### config.mk
export PLATFORM = asap7
export DESIGN_NAME = addsub4_serial_unit
export DESIGN_NICKNAME = d
export VERILOG_FILES = /design/src/rtl/addsub4_serial_unit.sv
export SDC_FILE = /design/constraint.sdc
export NUM_CORES = 1
export LEC_CHECK = 0
export ABC_AREA = 1
export BUFFER_PORTS_ARGS = -buffer_cell BUFx2_ASAP7_75t_R
export CELL_PAD_IN_SITES_DETAIL_PLACEMENT = 1
export CELL_PAD_IN_SITES_GLOBAL_PLACEMENT = 2
export CORE_MARGIN = 1.5
export CORE_UTILIZATION = 41
export CORNER = TC
export DETAILED_ROUTE_END_ITERATION = 8
export GPL_TIMING_DRIVEN = 0
export PLACE_DENSITY = 0.92
export SYNTH_ARGS = -nofsm -noshare
export SYNTH_HDL_FRONTEND = slang
export SYNTH_SLANG_ARGS = --single-unit
### constraint.sdc
# times in ps, capacitances in fF
create_clock -name clk -period 610 [get_ports clk]
set_clock_uncertainty 20 [all_clocks]
set_input_delay 61 -clock clk [delete_from_list [all_inputs] [get_ports clk]]
set_output_delay 61 -clock clk [all_outputs]
set_load 1 [all_outputs]
### src/rtl/addsub4_serial_unit.sv
`default_nettype none
// ============================================================================
//  Module      : addsub4_serial_unit
//  Description : Bit-serial add/subtract engine. One operand pair plus an
//                add/subtract select is accepted per request. The result is
//                computed LSB first, one bit per clock, through a single
//                full-adder slice and a carry flip-flop, then held on the
//                response port until the consumer takes it.
//  Revision    : 1.0 - initial release
// ----------------------------------------------------------------------------
//  Parameters
//    WIDTH      operand / result width in bits (>= 2)
//  Ports
//    clk        in   1      clock, rising edge
//    reset      in   1      asynchronous, active-low reset
//    req_valid  in   1      request present
//    req_ready  out  1      unit can accept a request (idle only)
//    av         in   WIDTH  operand A, sampled on request handshake
//    bv         in   WIDTH  operand B, sampled on request handshake
//    M          in   1      0 = A+B, 1 = A-B (A + ~B + 1)
//    rsp_valid  out  1      result available
//    rsp_ready  in   1      consumer takes result
//    resultv    out  WIDTH  sum/difference modulo 2^WIDTH
//    cout       out  1      carry out of MSB (subtract: 1 = no borrow)
//    ovf        out  1      signed overflow (only with ADDSUB_OVF_EN)
//  Build option
//    ADDSUB_OVF_EN  adds the ovf port and the signed-overflow flip-flop
// ============================================================================
module addsub4_serial_unit #(
  parameter int WIDTH = 4
) (
  input  logic             clk,
  input  logic             reset,
  input  logic             req_valid,
  output logic             req_ready,
  input  logic [WIDTH-1:0] av,
  input  logic [WIDTH-1:0] bv,
  input  logic             M,
  output logic             rsp_valid,
  input  logic             rsp_ready,
  output logic [WIDTH-1:0] resultv,
  output logic             cout
`ifdef ADDSUB_OVF_EN
  ,
  output logic             ovf
`endif
);

  localparam int IW = $clog2(WIDTH);

  localparam logic [1:0]    c_idle = 2'd0;
  localparam logic [1:0]    c_calc = 2'd1;
  localparam logic [1:0]    c_done = 2'd2;
  localparam logic [IW-1:0] c_last = IW'(WIDTH - 1);

  logic [1:0]       r_state;
  logic [WIDTH-1:0] r_a;       // operand A, shifted right each CALC cycle
  logic [WIDTH-1:0] r_b;       // operand B, shifted right each CALC cycle
  logic             r_m;
  logic             r_carry;
  logic [IW-1:0]    r_idx;
  logic [WIDTH-1:0] r_sh;      // result bits assembled so far
  logic [WIDTH-1:0] r_result;  // visible result, updated only on entry to DONE
  logic             r_cout;
`ifdef ADDSUB_OVF_EN
  logic             r_ovf;
  logic             w_ovf;
`endif

  logic             w_bi;
  logic             w_sum;
  logic             w_cnext;
  logic [WIDTH-1:0] w_sh_next;

  // Single full-adder slice; B is inverted for subtract, and the +1 comes
  // from the carry being preloaded with M at acceptance.
  assign w_bi    = r_b[0] ^ r_m;
  assign w_sum   = r_a[0] ^ w_bi ^ r_carry;
  assign w_cnext = (r_a[0] & w_bi) | (r_a[0] & r_carry) | (w_bi & r_carry);

`ifdef ADDSUB_OVF_EN
  // On the last slice r_carry is the carry into the MSB.
  assign w_ovf = r_carry ^ w_cnext;
`endif

  always_comb begin
    w_sh_next        = r_sh;
    w_sh_next[r_idx] = w_sum;
  end

  always_ff @(posedge clk or negedge reset) begin
    if (!reset) begin
      r_state  <= c_idle;
      r_a      <= '0;
      r_b      <= '0;
      r_m      <= 1'b0;
      r_carry  <= 1'b0;
      r_idx    <= '0;
      r_sh     <= '0;
      r_result <= '0;
      r_cout   <= 1'b0;
`ifdef ADDSUB_OVF_EN
      r_ovf    <= 1'b0;
`endif
    end else begin
      case (r_state)
        c_idle: begin
          if (req_valid) begin
            r_a     <= av;
            r_b     <= bv;
            r_m     <= M;
            r_carry <= M;
            r_idx   <= '0;
            r_sh    <= '0;
            r_state <= c_calc;
          end
        end
        c_calc: begin
          r_a     <= r_a >> 1;
          r_b     <= r_b >> 1;
          r_carry <= w_cnext;
          r_sh    <= w_sh_next;
          r_idx   <= r_idx + 1'b1;
          if (r_idx == c_last) begin
            r_result <= w_sh_next;
            r_cout   <= w_cnext;
`ifdef ADDSUB_OVF_EN
            r_ovf    <= w_ovf;
`endif
            r_state  <= c_done;
          end
        end
        c_done: begin
          if (rsp_ready) begin
            r_state <= c_idle;
          end
        end
        default: r_state <= c_idle;
      endcase
    end
  end

  assign req_ready = (r_state == c_idle);
  assign rsp_valid = (r_state == c_done);
  assign resultv   = r_result;
  assign cout      = r_cout;
`ifdef ADDSUB_OVF_EN
  assign ovf       = r_ovf;
`endif

endmodule
`default_nettype wire

==> run summary, run 1 <==
The flow ran to the end, and the final reports show no timing, DRC or antenna violations. The critical path in this run is classified as flop to flop. Summed over all layers, the global routing overflow is 0. The family with the most delay on the worst path was adder cells. Routed wire length: 369 um. Classification of the worst-slack hold path: primary input to flop.

For the worst setup path, the data required time is 621 ps. The power per cell area came out at 11700 nW/um2. Counting I/O delays and the setup requirement, the final critical path takes 359 ps.

The number of nets in the final layout was 209. The terminus of the critical flop-to-flop path is r_sh[1]. On the worst path, the slowest cell contributes a delay of 117 ps. Synthesis inferred 22 register bits. The average cell area after synthesis is 0.137 um2. IR analysis of the VDD net gives a maximum drop of 0.00200 V.

After synthesis, the cell types taking the most area are DFFASRHQNx1 41%, OAI21x1 12%, NAND2x1 11%, NAND3x1 9.4%, INVx1 6.9%. Before antenna repair, the detailed router went through 4 iterations. The tree built by TritonCTS fans out to 22 sinks.

Dividing the detail-routed wire length by the instance count gives 1.52 um. The run gives 149 as the number of standard cells after synthesis. The maximum number of pins on one net before global-route repair was 23.

The run gives 101 um2 as the area of the die. For hold timing, the worst endpoint is r_a[3]. Once the clock tree was built, the resizer swapped 0 gates to a different size.

For the pin with the worst max-slew slack, the measured transition is 159 ps. The total via count in the routed design is 1318. The library cells used most frequently in the layout, excluding fill and tap cells, are 32 x INVx1, 25 x NAND2x1, 23 x BUFx2.

Relative contribution of combinational cells to total power: 64.6%. No sink is reached through more buffers than the 2 on the longest clock path. The run gives 24.2 um2 as the placement-stage cell area.

After detailed routing, the number of remaining DRC violations is 0. In this run, the number of DRC markers left after iteration 0 of detailed routing was 16. Walking the worst path, the cells encountered are XOR2x2, FAx1, NAND3x1, NAND2x1, OAI21x1. Setup violations remaining at the end of the flow were counted as 0. Buffers added to address setup during post-CTS repair amount to 0. Setup repair after global routing left no endpoint under its margin. In this run, post-CTS hold repair placed 0 buffers. The design draws 286 uW. The tools report the total non-filler cell area in the finished layout as 24.5 um2.

The initial utilization of the core area, before any placement, comes to 43.1%. For this design the total switching power over the nets is 144 uW. The worst hold path begins at av[3]. In this run the remaining antenna-violating nets after routing total 0. The launching point of the worst reg2reg path was r_m. Total of max-cap violations: 0. The share of layout cells above drive strength 1 was 18.7%. TritonCTS built the clock tree. For the post-synthesis sequential area ratio, the log shows 40.8%. The portion of the clock cycle consumed by the worst path in the final layout works out to 58.9%. TritonCTS created 3 clock buffers. Die span in y: 10.1 um. The count of yosys warnings during synthesis came out at 1. The repair_antennas step left the layout with diodes totalling 0. After synthesis, the netlist uses 21 different library cells. The via density per instance was 5.42; the area of the placeable core was 47.4 um2.

In this run, flip-flops and latches consume 29.2% of the power. The number of buffers and inverters on the critical path was 0. The floorplan step set the die width to 10.1 um.

The number of placement rows is 25. The maximum level of the CTS H-tree came out at 1. The logs give 20 for the I/O pin total and 50.4% for the worst slew margin relative to its limit.

After synthesis the cells add up to 20.4 um2. For this run, the top clock speed supported by timing is 2780 MHz. Detailed placement ended at an HPWL of 289 um. The leakage power total was 0.0142 uW; the growth of design area from synthesis to finish was 19.8%.

The tools report the internal portion of total power as 142 uW. Routability-driven placement finished with a final weighted congestion of 0.525. The library cell used most frequently in the layout, excluding fill and tap cells, is INVx1. The clock-pin slew of the registers on the worst-case setup and hold paths was 36 ps; the global-route wire length before repair was 610 um. The max-slew violation count was 0; the clock latency on the worst-skew pair was 47 ps. Of all cell types, the one taking the most synthesized area is DFFASRHQNx1.

The number of global-route vias before repair is 1346, and the critical path data arrival time is 370 ps. Global routing consumed, over all layers together, 4.73% of the routing resources. The cell depth of the worst hold path is 3, and the total of fill cells in the finished design is 344.

In this run the tool buffered the top-level ports with 19 buffer cells. The slowest library cell on the worst path was FAx1. The tools report the clock network fraction of design power as 6.1%. The run gives 0 as the hold violation count in the final report. STA classifies the critical path endpoint as a flop.

STA classifies the critical path startpoint as a flop. In the final timing run, aggregate negative setup slack is 0 ps. The cell sitting at the root of the clock tree is a BUFx2. The area share of the largest cell type after synthesis is 40.8%, and the critical-path maximum fanout is 4. The path depth of the worst reg2reg path is 5.

The switching share of power is 50.3%, and the setup slack of the worst register-to-register path is 251 ps.
## power groups by stage
stage                     clock [uW]  combinational [uW]  sequential [uW]
after floorplan                    0                 160             83.9
after global placement             0                 183             84.7
after detailed placement           0                 186             85.2
after CTS                       18.2                 187             83.6
after global routing            19.1                 195             84.7
final                           17.5                 185             83.4
## worst reg2reg max path: cells and delay by family (launching register included)
kind,cells,stage delay (ps)
AO/OA/AOI/OAI,1,15
adder cells (fa/ha/maj),1,117
flip-flops,1,73
XOR/XNOR,1,43
AND/OR/NAND/NOR,2,76
## Yosys cell counts
library cell and n:
TIEHIx1 1, AOI21x1 8, NOR2x2 2, AO21x1 1, OAI22x1 2, INVx3 1, XOR2x2 1, OAI21x1 21
NAND3x1 12, INVx5 1, AO22x1 1, AND2x2 1, BUFx3 3, INVx1 32, NOR2x1 9, NAND2x1 25
DFFASRHQNx1 22, NAND2x2 1, BUFx6f 3, FAx1 1, AND3x1 1
## stage by stage
stage	std cells	worst slack, ps	hold WS (ps)	util, %
6_report	243	251	3.07	51.7
3_5_place_dp	239	246	40.0	51.0
5_1_grt	243	238	1.66	51.7
3_3_place_gp	239	244	40.2	51.0
2_1_floorplan	170	287	19.8	-
4_1_cts	242	247	0.125	51.5
## per-layer routing
| layer | up-vias | part of all wire (%) | global-route usage [%] | wire length (um) |
|---|---|---|---|---|
| M7 | - | 0 | 0 | 0 |
| M6 | 0 | 0 | 0 | 0 |
| M5 | 0 | 3.0 | 1.46 | 11 |
| M4 | 12 | 7.3 | 1.85 | 27 |
| M3 | 47 | 48 | 9.33 | 176 |
| M2 | 740 | 41 | 10.4 | 153 |
| M1 | 519 | - | - | - |
## flip-flops by register name, summed over array words and instances (netlist names)
name / count
resultv: 4
r_m: 1
r_idx: 2
r_sh: 3
r_a: 4
r_carry: 1
r_state: 2
r_b: 4
cout: 1
## worst max-delay path by stage
stage | from | endpoint | slack (ps) | depth (start not counted)
2_1_floorplan | r_m | r_sh[1] | 287 | 5
3_3_place_gp | r_m | resultv[1] | 244 | 5
3_5_place_dp | r_m | resultv[1] | 246 | 5
4_1_cts | r_m | resultv[1] | 247 | 5
5_1_grt | r_m | r_sh[1] | 238 | 5
6_report | r_m | r_sh[1] | 251 | 5
## area by class of cell
class	count	area (um2)	share of cell area [%]
tie cells	22	0.962	3.93
repair buffers	20	1.46	5.96
multi-input cells	86	9.77	39.9
plain buffers	6	0.700	2.86
clock buffers	3	0.219	0.893
well taps	50	1.46	5.96
flip-flops and latches	22	8.34	34.1
inverters	34	1.57	6.43
## logic make-up (layout without fill, tap and decap cells)
family                   after synthesis  in the layout  synth area share (%)
other                                  1             22                 0.214
buffers and inverters                 40             63                  11.1
AO/OA/AOI/OAI                         33             33                  19.1
flip-flops                            22             22                  40.8
AND/OR/NAND/NOR                       51             51                  27.0
XOR/XNOR                               1              1                 0.785
adder cells (fa/ha/maj)                1              1                 0.999
No activity file was read; power rests on OpenSTA's default activity.
==> run 2: changes to the inputs <==
ABC_AREA = 0   (was 1)
CORE_UTILIZATION = 33   (was 41)
PLACE_DENSITY = 0.82   (was 0.92)
clock period = 320 ps   (was 610 ps; I/O delays follow)
==> run summary, run 2 <==
The run finished with clean final reports. Once detailed placement completed, the half-perimeter wirelength came to 250 um. The M3 usage is 8.90%, and the max-slew violation count is 0. The die span in y works out to 10.1 um. For the pin with the worst max-slew slack, the measured transition is 97.1 ps. In this run the static leakage power is 0.0137 uW. The signal on the critical path passes through BUFx2, AND2x2, BUFx2. The tools report the number of hold buffers added after cts as 18.

The first detailed-routing pass took 2 iterations. In this run, the clock network consumes 7.3% of the power. The tools report the final count of negative-setup-slack endpoints as 0. For the worst setup path, the data arrival time is 219 ps. CTS saw 22 sinks. For the final routed database, the setup TNS stands at 0 ps. Dividing the detail-routed wire length by the instance count gives 1.48 um.

For this configuration, the core starts out at a cell density of 34.9%. Across all register-to-register paths, the minimum setup slack is 50 ps. The compound-cell area share of the yosys netlist was 22.1%.

The number of antenna diodes in the final layout is 0. The path depth of the worst reg2reg path came out at 5. The tightest min-delay check is of the primary input to asynchronous set/reset pin type.

After synthesis, the most frequently instantiated cells are 23 x INVx1, 22 x DFFASRHQNx1, 9 x OR3x1, 8 x AOI21x1. Measured against its own limit, the worst slew margin works out to 69.7%. For this run, the leading register cell type out of synthesis is DFFASRHQNx1.

After synthesis, the netlist uses 23 different library cells. In this run the critical register-to-register path is captured at r_sh[2]. Number of placement rows: 25. The buffer levels on the longest clock path was 2. In this run, flip-flops and latches consume 33.3% of the power. The parity-gate share of the synthesized area counting xor and xnor cells is 0.962%, and the DRC violations left is 0. The maximum level of the CTS H-tree was 1; the total via count in the routed design was 1219. Global routing used 1.69% of the available M4 tracks. The routed wire length was 339 um. The type of the worst setup path was flop to output pin. After layout, the minimum clock period comes to 271 ps. The most common cell in the netlist is INVx1. The number of nets still failing antenna checks after routing is 0, and the total of fill cells in the finished design is 335.

Dividing the synthesized area by the synthesized cell count gives 0.141 um2. The tools report the net switching component of the power as 181 uW. The post-synthesis sequential area ratio is 50.0%. The I/O pin total was 20.

The clock-pin slew of the registers on the worst-case setup and hold paths is 35 ps, and the area of the placeable core is 47.7 um2. The area share of the largest cell type after synthesis came out at 50.0%. The number of buffers added on ports is 19. Synthesis handed over a netlist of 118 instances. The worst setup path is captured at an output pin. TritonCTS built the clock tree. The launching point of the worst reg2reg path is r_b[0].

The share of total power dissipated in combinational logic is 59.4%. The first global-routing pass estimated 550 um of wire. The library cell used as clock root buffer is BUFx2. The routed design uses 171 um of M3 wire. The die is 10.1 um wide.

The internal portion of total power came out at 274 uW. The library cells used most frequently in the layout, excluding fill and tap cells, are 44 x BUFx2, 23 x INVx1, 22 x DFFASRHQNx1, 22 x TIEHIx1, 9 x OR3x1. After layout, the worst path uses 84.7% of the clock period. The synthesized netlist devotes 14.3% of its cell area to simple gates.

The share of layout cells above drive strength 1 is 37.4%, and the global routing M2 resource utilization is 8.20%. The tightest hold margin was 4.32 ps; the largest incremental delay on the critical path was 81 ps. The cell with the most instances on the worst path was BUFx2. The tools report the worst setup path startpoint as r_state[0].

The M4 wire length was 24 um. The run gives 8.34 um2 as the combined flip-flop and latch cell area. The count of yosys warnings during synthesis is 1, and the total of max-cap violations is 0. The CTS buffer count was 3. The via density per instance came out at 5.32.

The combinational family with the most area after synthesis is compound AO/OA/AOI/OAI gates. For this design the ratio of total power to cell area is 20700 nW/um2. For the post-CTS setup buffer count, the log shows 0. The synthesized design spends more area on one cell type than any other, namely DFFASRHQNx1. After Yosys synthesis, full adders, half adders and majority gates account for 1.22% of the synthesized area. Routability-driven placement finished with a final weighted congestion of 0.493.

Static timing analysis puts the maximum clock frequency at 3690 MHz. Entering global routing, the biggest net connects 23 pins. The critical-path maximum fanout came out at 10. The busiest layer in global routing is M3.

The number of global-route vias before repair was 1280; the number of nets in the final layout was 195. Global routing used 4.31% of the available tracks. Setup repair after global routing left no endpoint under its margin.

Relative to the synthesized area, the layout overhead comes to 31.8%. For the hold violation count in the final report, the log shows 0. Sorting the synthesized cells by area gives the leading types as DFFASRHQNx1 50%, INVx1 6.0%, AOI21x1 5.6%, OA211x2 4.9%, OR3x1 4.7%. The total overflow left after global routing is 0. Counting flops with an async set or reset pin after synthesis yields a share of 100%.

Required time of the critical path: 268 ps. The run gives 6.43 um2 as the area of the multi-input gates. After clock tree synthesis, the repair step resized 0 gates. After detailed routing, the wire length on M2 is 122 um. The register bit total from synthesis is 22, and the DRC marker count from the first detailed-route iteration is 28.

Net switching is 39.7% of the power. Among all stages on the critical path, the largest delay is contributed by DFFASRHQNx1. For the peak supply drop, the log shows 0.00338 V. The cell area that synthesis handed to floorplanning was 16.7 um2. Leading cell type in the layout, fill and taps excluded: BUFx2.

The worst setup path is launched from a flop. Clock latency on the worst-skew pair, taken at its later pin, is 47 ps. The die covers 102 um2.
==> run 2: cell count changes after synthesis, moves of 3 or more <==
| cell | delta |
|---|---|
| AND2x2 | +4 |
| AND3x1 | +3 |
| AO21x1 | +6 |
| AO21x2 | +3 |
| AO32x1 | +5 |
| BUFx2 | +4 |
| INVx1 | -9 |
| NAND2x1 | -21 |
| NAND3x1 | -12 |
| NOR2x1 | -5 |
| OA211x2 | +7 |
| OAI21x1 | -19 |
| OR3x1 | +9 |
==> run 2: stage by stage <==
stage	worst slack (ps)	area (um2)	std cells	utilization (%)	total power [uW]
finish	49.1	22.0	229	46.0	455
global route	39.4	22.0	229	46.0	475
CTS	47.6	22.0	229	46.0	460
detailed placement	51.6	20.4	208	42.8	423
global placement	50.1	20.4	208	42.8	418
floorplan	67.9	17.6	139	-	381
==> run 2: area by class of cell <==
class,instances,area share [%]
Inverter,25,5.38
Clock buffer,3,0.996
Timing Repair Buffer,37,12.3
Tie cell,22,4.38
Tap cell,50,6.64
Buffer,7,3.05
Sequential cell,22,38.0
Multi-Input combinational cell,63,29.3
==> run 2: layer usage <==
metal  vias to the layer above  share of wire [%]
M5                           0                5.9
M3                          40                 50
M7                           -                  0
M1                         485                  -
M4                          18                7.1
M2                         676                 36
M6                           0                  0
==> run 2: logic make-up (layout without fill, tap and decap cells) <==
group	Yosys count	in the layout
AO/OA/AOI/OAI	34	34
flip-flops	22	22
XOR/XNOR	1	1
AND/OR/NAND/NOR	27	27
adder cells (fa/ha/maj)	1	1
buffers and inverters	32	72
other	1	22
==> run 2: critical path: cells and delay by family, from the launching register on <==
family        cells  cell delay (ps)
flops             1               81
buf+inv           2               62
simple gates      1               28
==> run 2: how the worst max path moves through the flow <==
stage	end	slack, ps
after CTS	req_ready	48
after global placement	r_sh[2]	50
after global routing	req_ready	39
after detailed placement	r_sh[1]	52
after floorplan	r_sh[0]	68
final	req_ready	49
==> run 2: power groups by stage <==
stage | Sequential [uW] | Clock (uW) | Combinational [uW]
finish | 152 | 33.3 | 270
global route | 154 | 36.5 | 284
global placement | 154 | 0 | 264
detailed placement | 155 | 0 | 268
CTS | 152 | 34.5 | 273
floorplan | 151 | 0 | 229
==> run 3: changes to the inputs <==
ABC_AREA = 1   (was 0)
CORE_UTILIZATION = 35   (was 33)
PLACE_DENSITY = 0.85   (was 0.82)
clock period = 240 ps   (was 320 ps; I/O delays follow)
==> run summary, run 3 (synthesized netlist as in run 1, its figures left out) <==
The run finished, with violations left. The checks that failed: negative setup slack. The maximum number of pins on one net before global-route repair came out at 23. The worst setup path is captured at a flop.

The global router's overall resource usage was 4.87%. Cells fill 51.5% of the core in the end. The largest incremental delay on the critical path was 72 ps.

Measured against its own limit, the worst slew margin works out to 68.9%. In this run the standard cell core region covers 55.5 um2. The run gives 0 as the max-slew violation count.

The clock passes through at most 2 buffers. Setup violations remaining at the end of the flow were counted as 8. Setup repair after global routing could not meet its margin everywhere. The critical path goes through XOR2x2, FAx1, BUFx3, NAND3x1, NAND2x1, OAI21x1. The first global-routing pass estimated 699 um of wire. Clock-pin slew of the registers on the worst-case setup and hold paths: 41 ps. The die width came out at 10.6 um. For this block, the via count after detailed routing is 1479.

The count of nets left with antenna violations once routing finished came out at 0. The uppermost layer routed was M5. The run gives -41.0 ps as the smallest setup slack after layout.

For the critical path data arrival time, the log shows 293 ps. The hold violation count in the final report is 0. The placed instances occupy a cell area of 24.3 um2. After detailed routing, the number of remaining DRC violations is 0.

Clock tree synthesis selected as its root buffer the cell BUFx2. The number of global-route vias before repair was 1526. The routed design has 426 um of wire. Type of the worst setup path: flop to flop.

TritonCTS built the clock tree. The area of the die was 113 um2; the DRC marker count from the first detailed-route iteration was 31. After global routing the overflow that remains totals 0. The congestion estimate from routability-driven global placement came to 0.499.

The starting utilization of the core area came out at 36.8%. Leaving out fill and tap cells, the most frequent cells in the layout are 42 x BUFx2, 32 x INVx1, 24 x NAND2x1. Sort of element at the start of the critical path: a flop. The shortest period the worst path allows was 281 ps. The number of iterations in the first detailed-routing pass is 2, and the die span in y is 10.6 um. The path class of the tightest hold or removal check is primary input to flop. The repair_antennas step left the layout with diodes totalling 0. The number of buffers and inverters on the critical path was 1; the post-route total power was 855 uW. In this run the core area contains 27 standard-cell rows.

The required time of the critical path was 252 ps; the portion of the clock cycle consumed by the worst path in the final layout was 117%. The post-route netlist has 33.5% of its cells at a drive strength greater than 1. For the CTS buffer count, the log shows 3. Tightest hold margin: 0.987 ps. The routed design uses 26 um of M4 wire.

The via density per instance is 5.21, and the total of fill cells in the finished design is 394. Adding up every negative setup slack in the final design gives -258 ps. The critical-path maximum fanout is 4, and the routed wire length on M3 is 224 um.

The clock latency on the worst-skew pair is 50 ps. In this run the power density over the cells is 29900 nW/um2. The family with the most delay on the worst path is flip-flops. Detailed placement ended at an HPWL of 294 um. During placement, the flow inserted port buffers numbering 19.

For this design, the slowest cell found on the critical path is DFFASRHQNx1. For the maximum level of the CTS H-tree, the log shows 1. The growth of design area from synthesis to finish was 39.8%.

Slew of the pin with the lowest slew margin: 99.5 ps. The library cell used most frequently in the layout, excluding fill and tap cells, is BUFx2. The total non-filler cell area in the finished layout came out at 28.6 um2. In this run the static leakage power is 0.0196 uW.

Average wire length per cell after detail routing: 1.50 um. For the number of nets in the final layout, the log shows 245. The tool flagged a number of max-cap violations equal to 0. IR analysis of the VDD net gives a maximum drop of 0.00493 V. In the final routing, the length of wire on M2 measures 158 um. Based on the critical path, the design can be clocked at up to 3560 MHz. For the clock sink count, the log shows 22. In this run the count of I/O pins placed on the die edge is 20.
-- run 3: stage by stage --
stage / std cells / setup WS [ps]
floorplan: 170 / -83.1
global placement: 243 / -121
detailed placement: 243 / -126
CTS: 281 / -40.2
global route: 284 / -50.6
finish: 284 / -41.0
-- run 3: worst paths after layout --
kind | startpoint | cells after the start | to | slack [ps]
hold reg to reg | r_a[3] | 1 | r_a[3] | 38
min in group asynchronous | reset | 4 | r_a[2] | 6
setup reg to reg | r_b[0] | 6 | r_sh[2] | -41
max in group asynchronous | reset | 4 | resultv[1] | 166
setup / recovery | r_b[0] | 6 | r_sh[2] | -41
hold / removal | av[2] | 6 | r_a[2] | 1
-- run 3: power by group --
| group | switching (uW) | internal [uW] | leakage, uW |
|---|---|---|---|
| clock network | 36.4 | 14.8 | 0.000281 |
| logic | 340 | 254 | 0.0156 |
| registers | 29.1 | 181 | 0.00380 |
| total | 406 | 449 | 0.0196 |
-- run 3: timing repair --
item | 4_1_cts | 5_1_grt
endpoints found under the setup margin | 12 | 19
hold buffers | 21 | 0
gates cloned | 0 | 1
gates resized for setup | 8 | 10
pin swaps | 3 | 3
hold endpoints to repair | 39 | 0
setup buffers | 13 | 2
-- run 3: cell type report --
class                   count  area [um2]  area share (%)
multi-input cells          86        10.1            35.4
repair buffers             56        4.77            16.7
well taps                  54        1.57            5.51
flip-flops and latches     22        8.34            29.2
tie cells                  22       0.962            3.37
clock inverters             1      0.0729           0.255
inverters                  34        1.63            5.72
plain buffers               6       0.875            3.06
clock buffers               3       0.219           0.766
-- run 3: metal layers --
layer,vias up,GRT usage [%]
M5,0,1.63
M2,823,9.83
M3,51,10.4
M7,-,0
M4,13,1.68
M6,0,0
M1,592,-
-- run 3: worst register-to-register path, delay by kind of cell, from the launching register on --
kind                     cells  stage delay [ps]
AND/OR/NAND/NOR              2               38
XOR/XNOR                     1               35
AO/OA/AOI/OAI                1               15
adder cells (fa/ha/maj)      1               54
buffers and inverters        1               30
flip-flops                   1               72
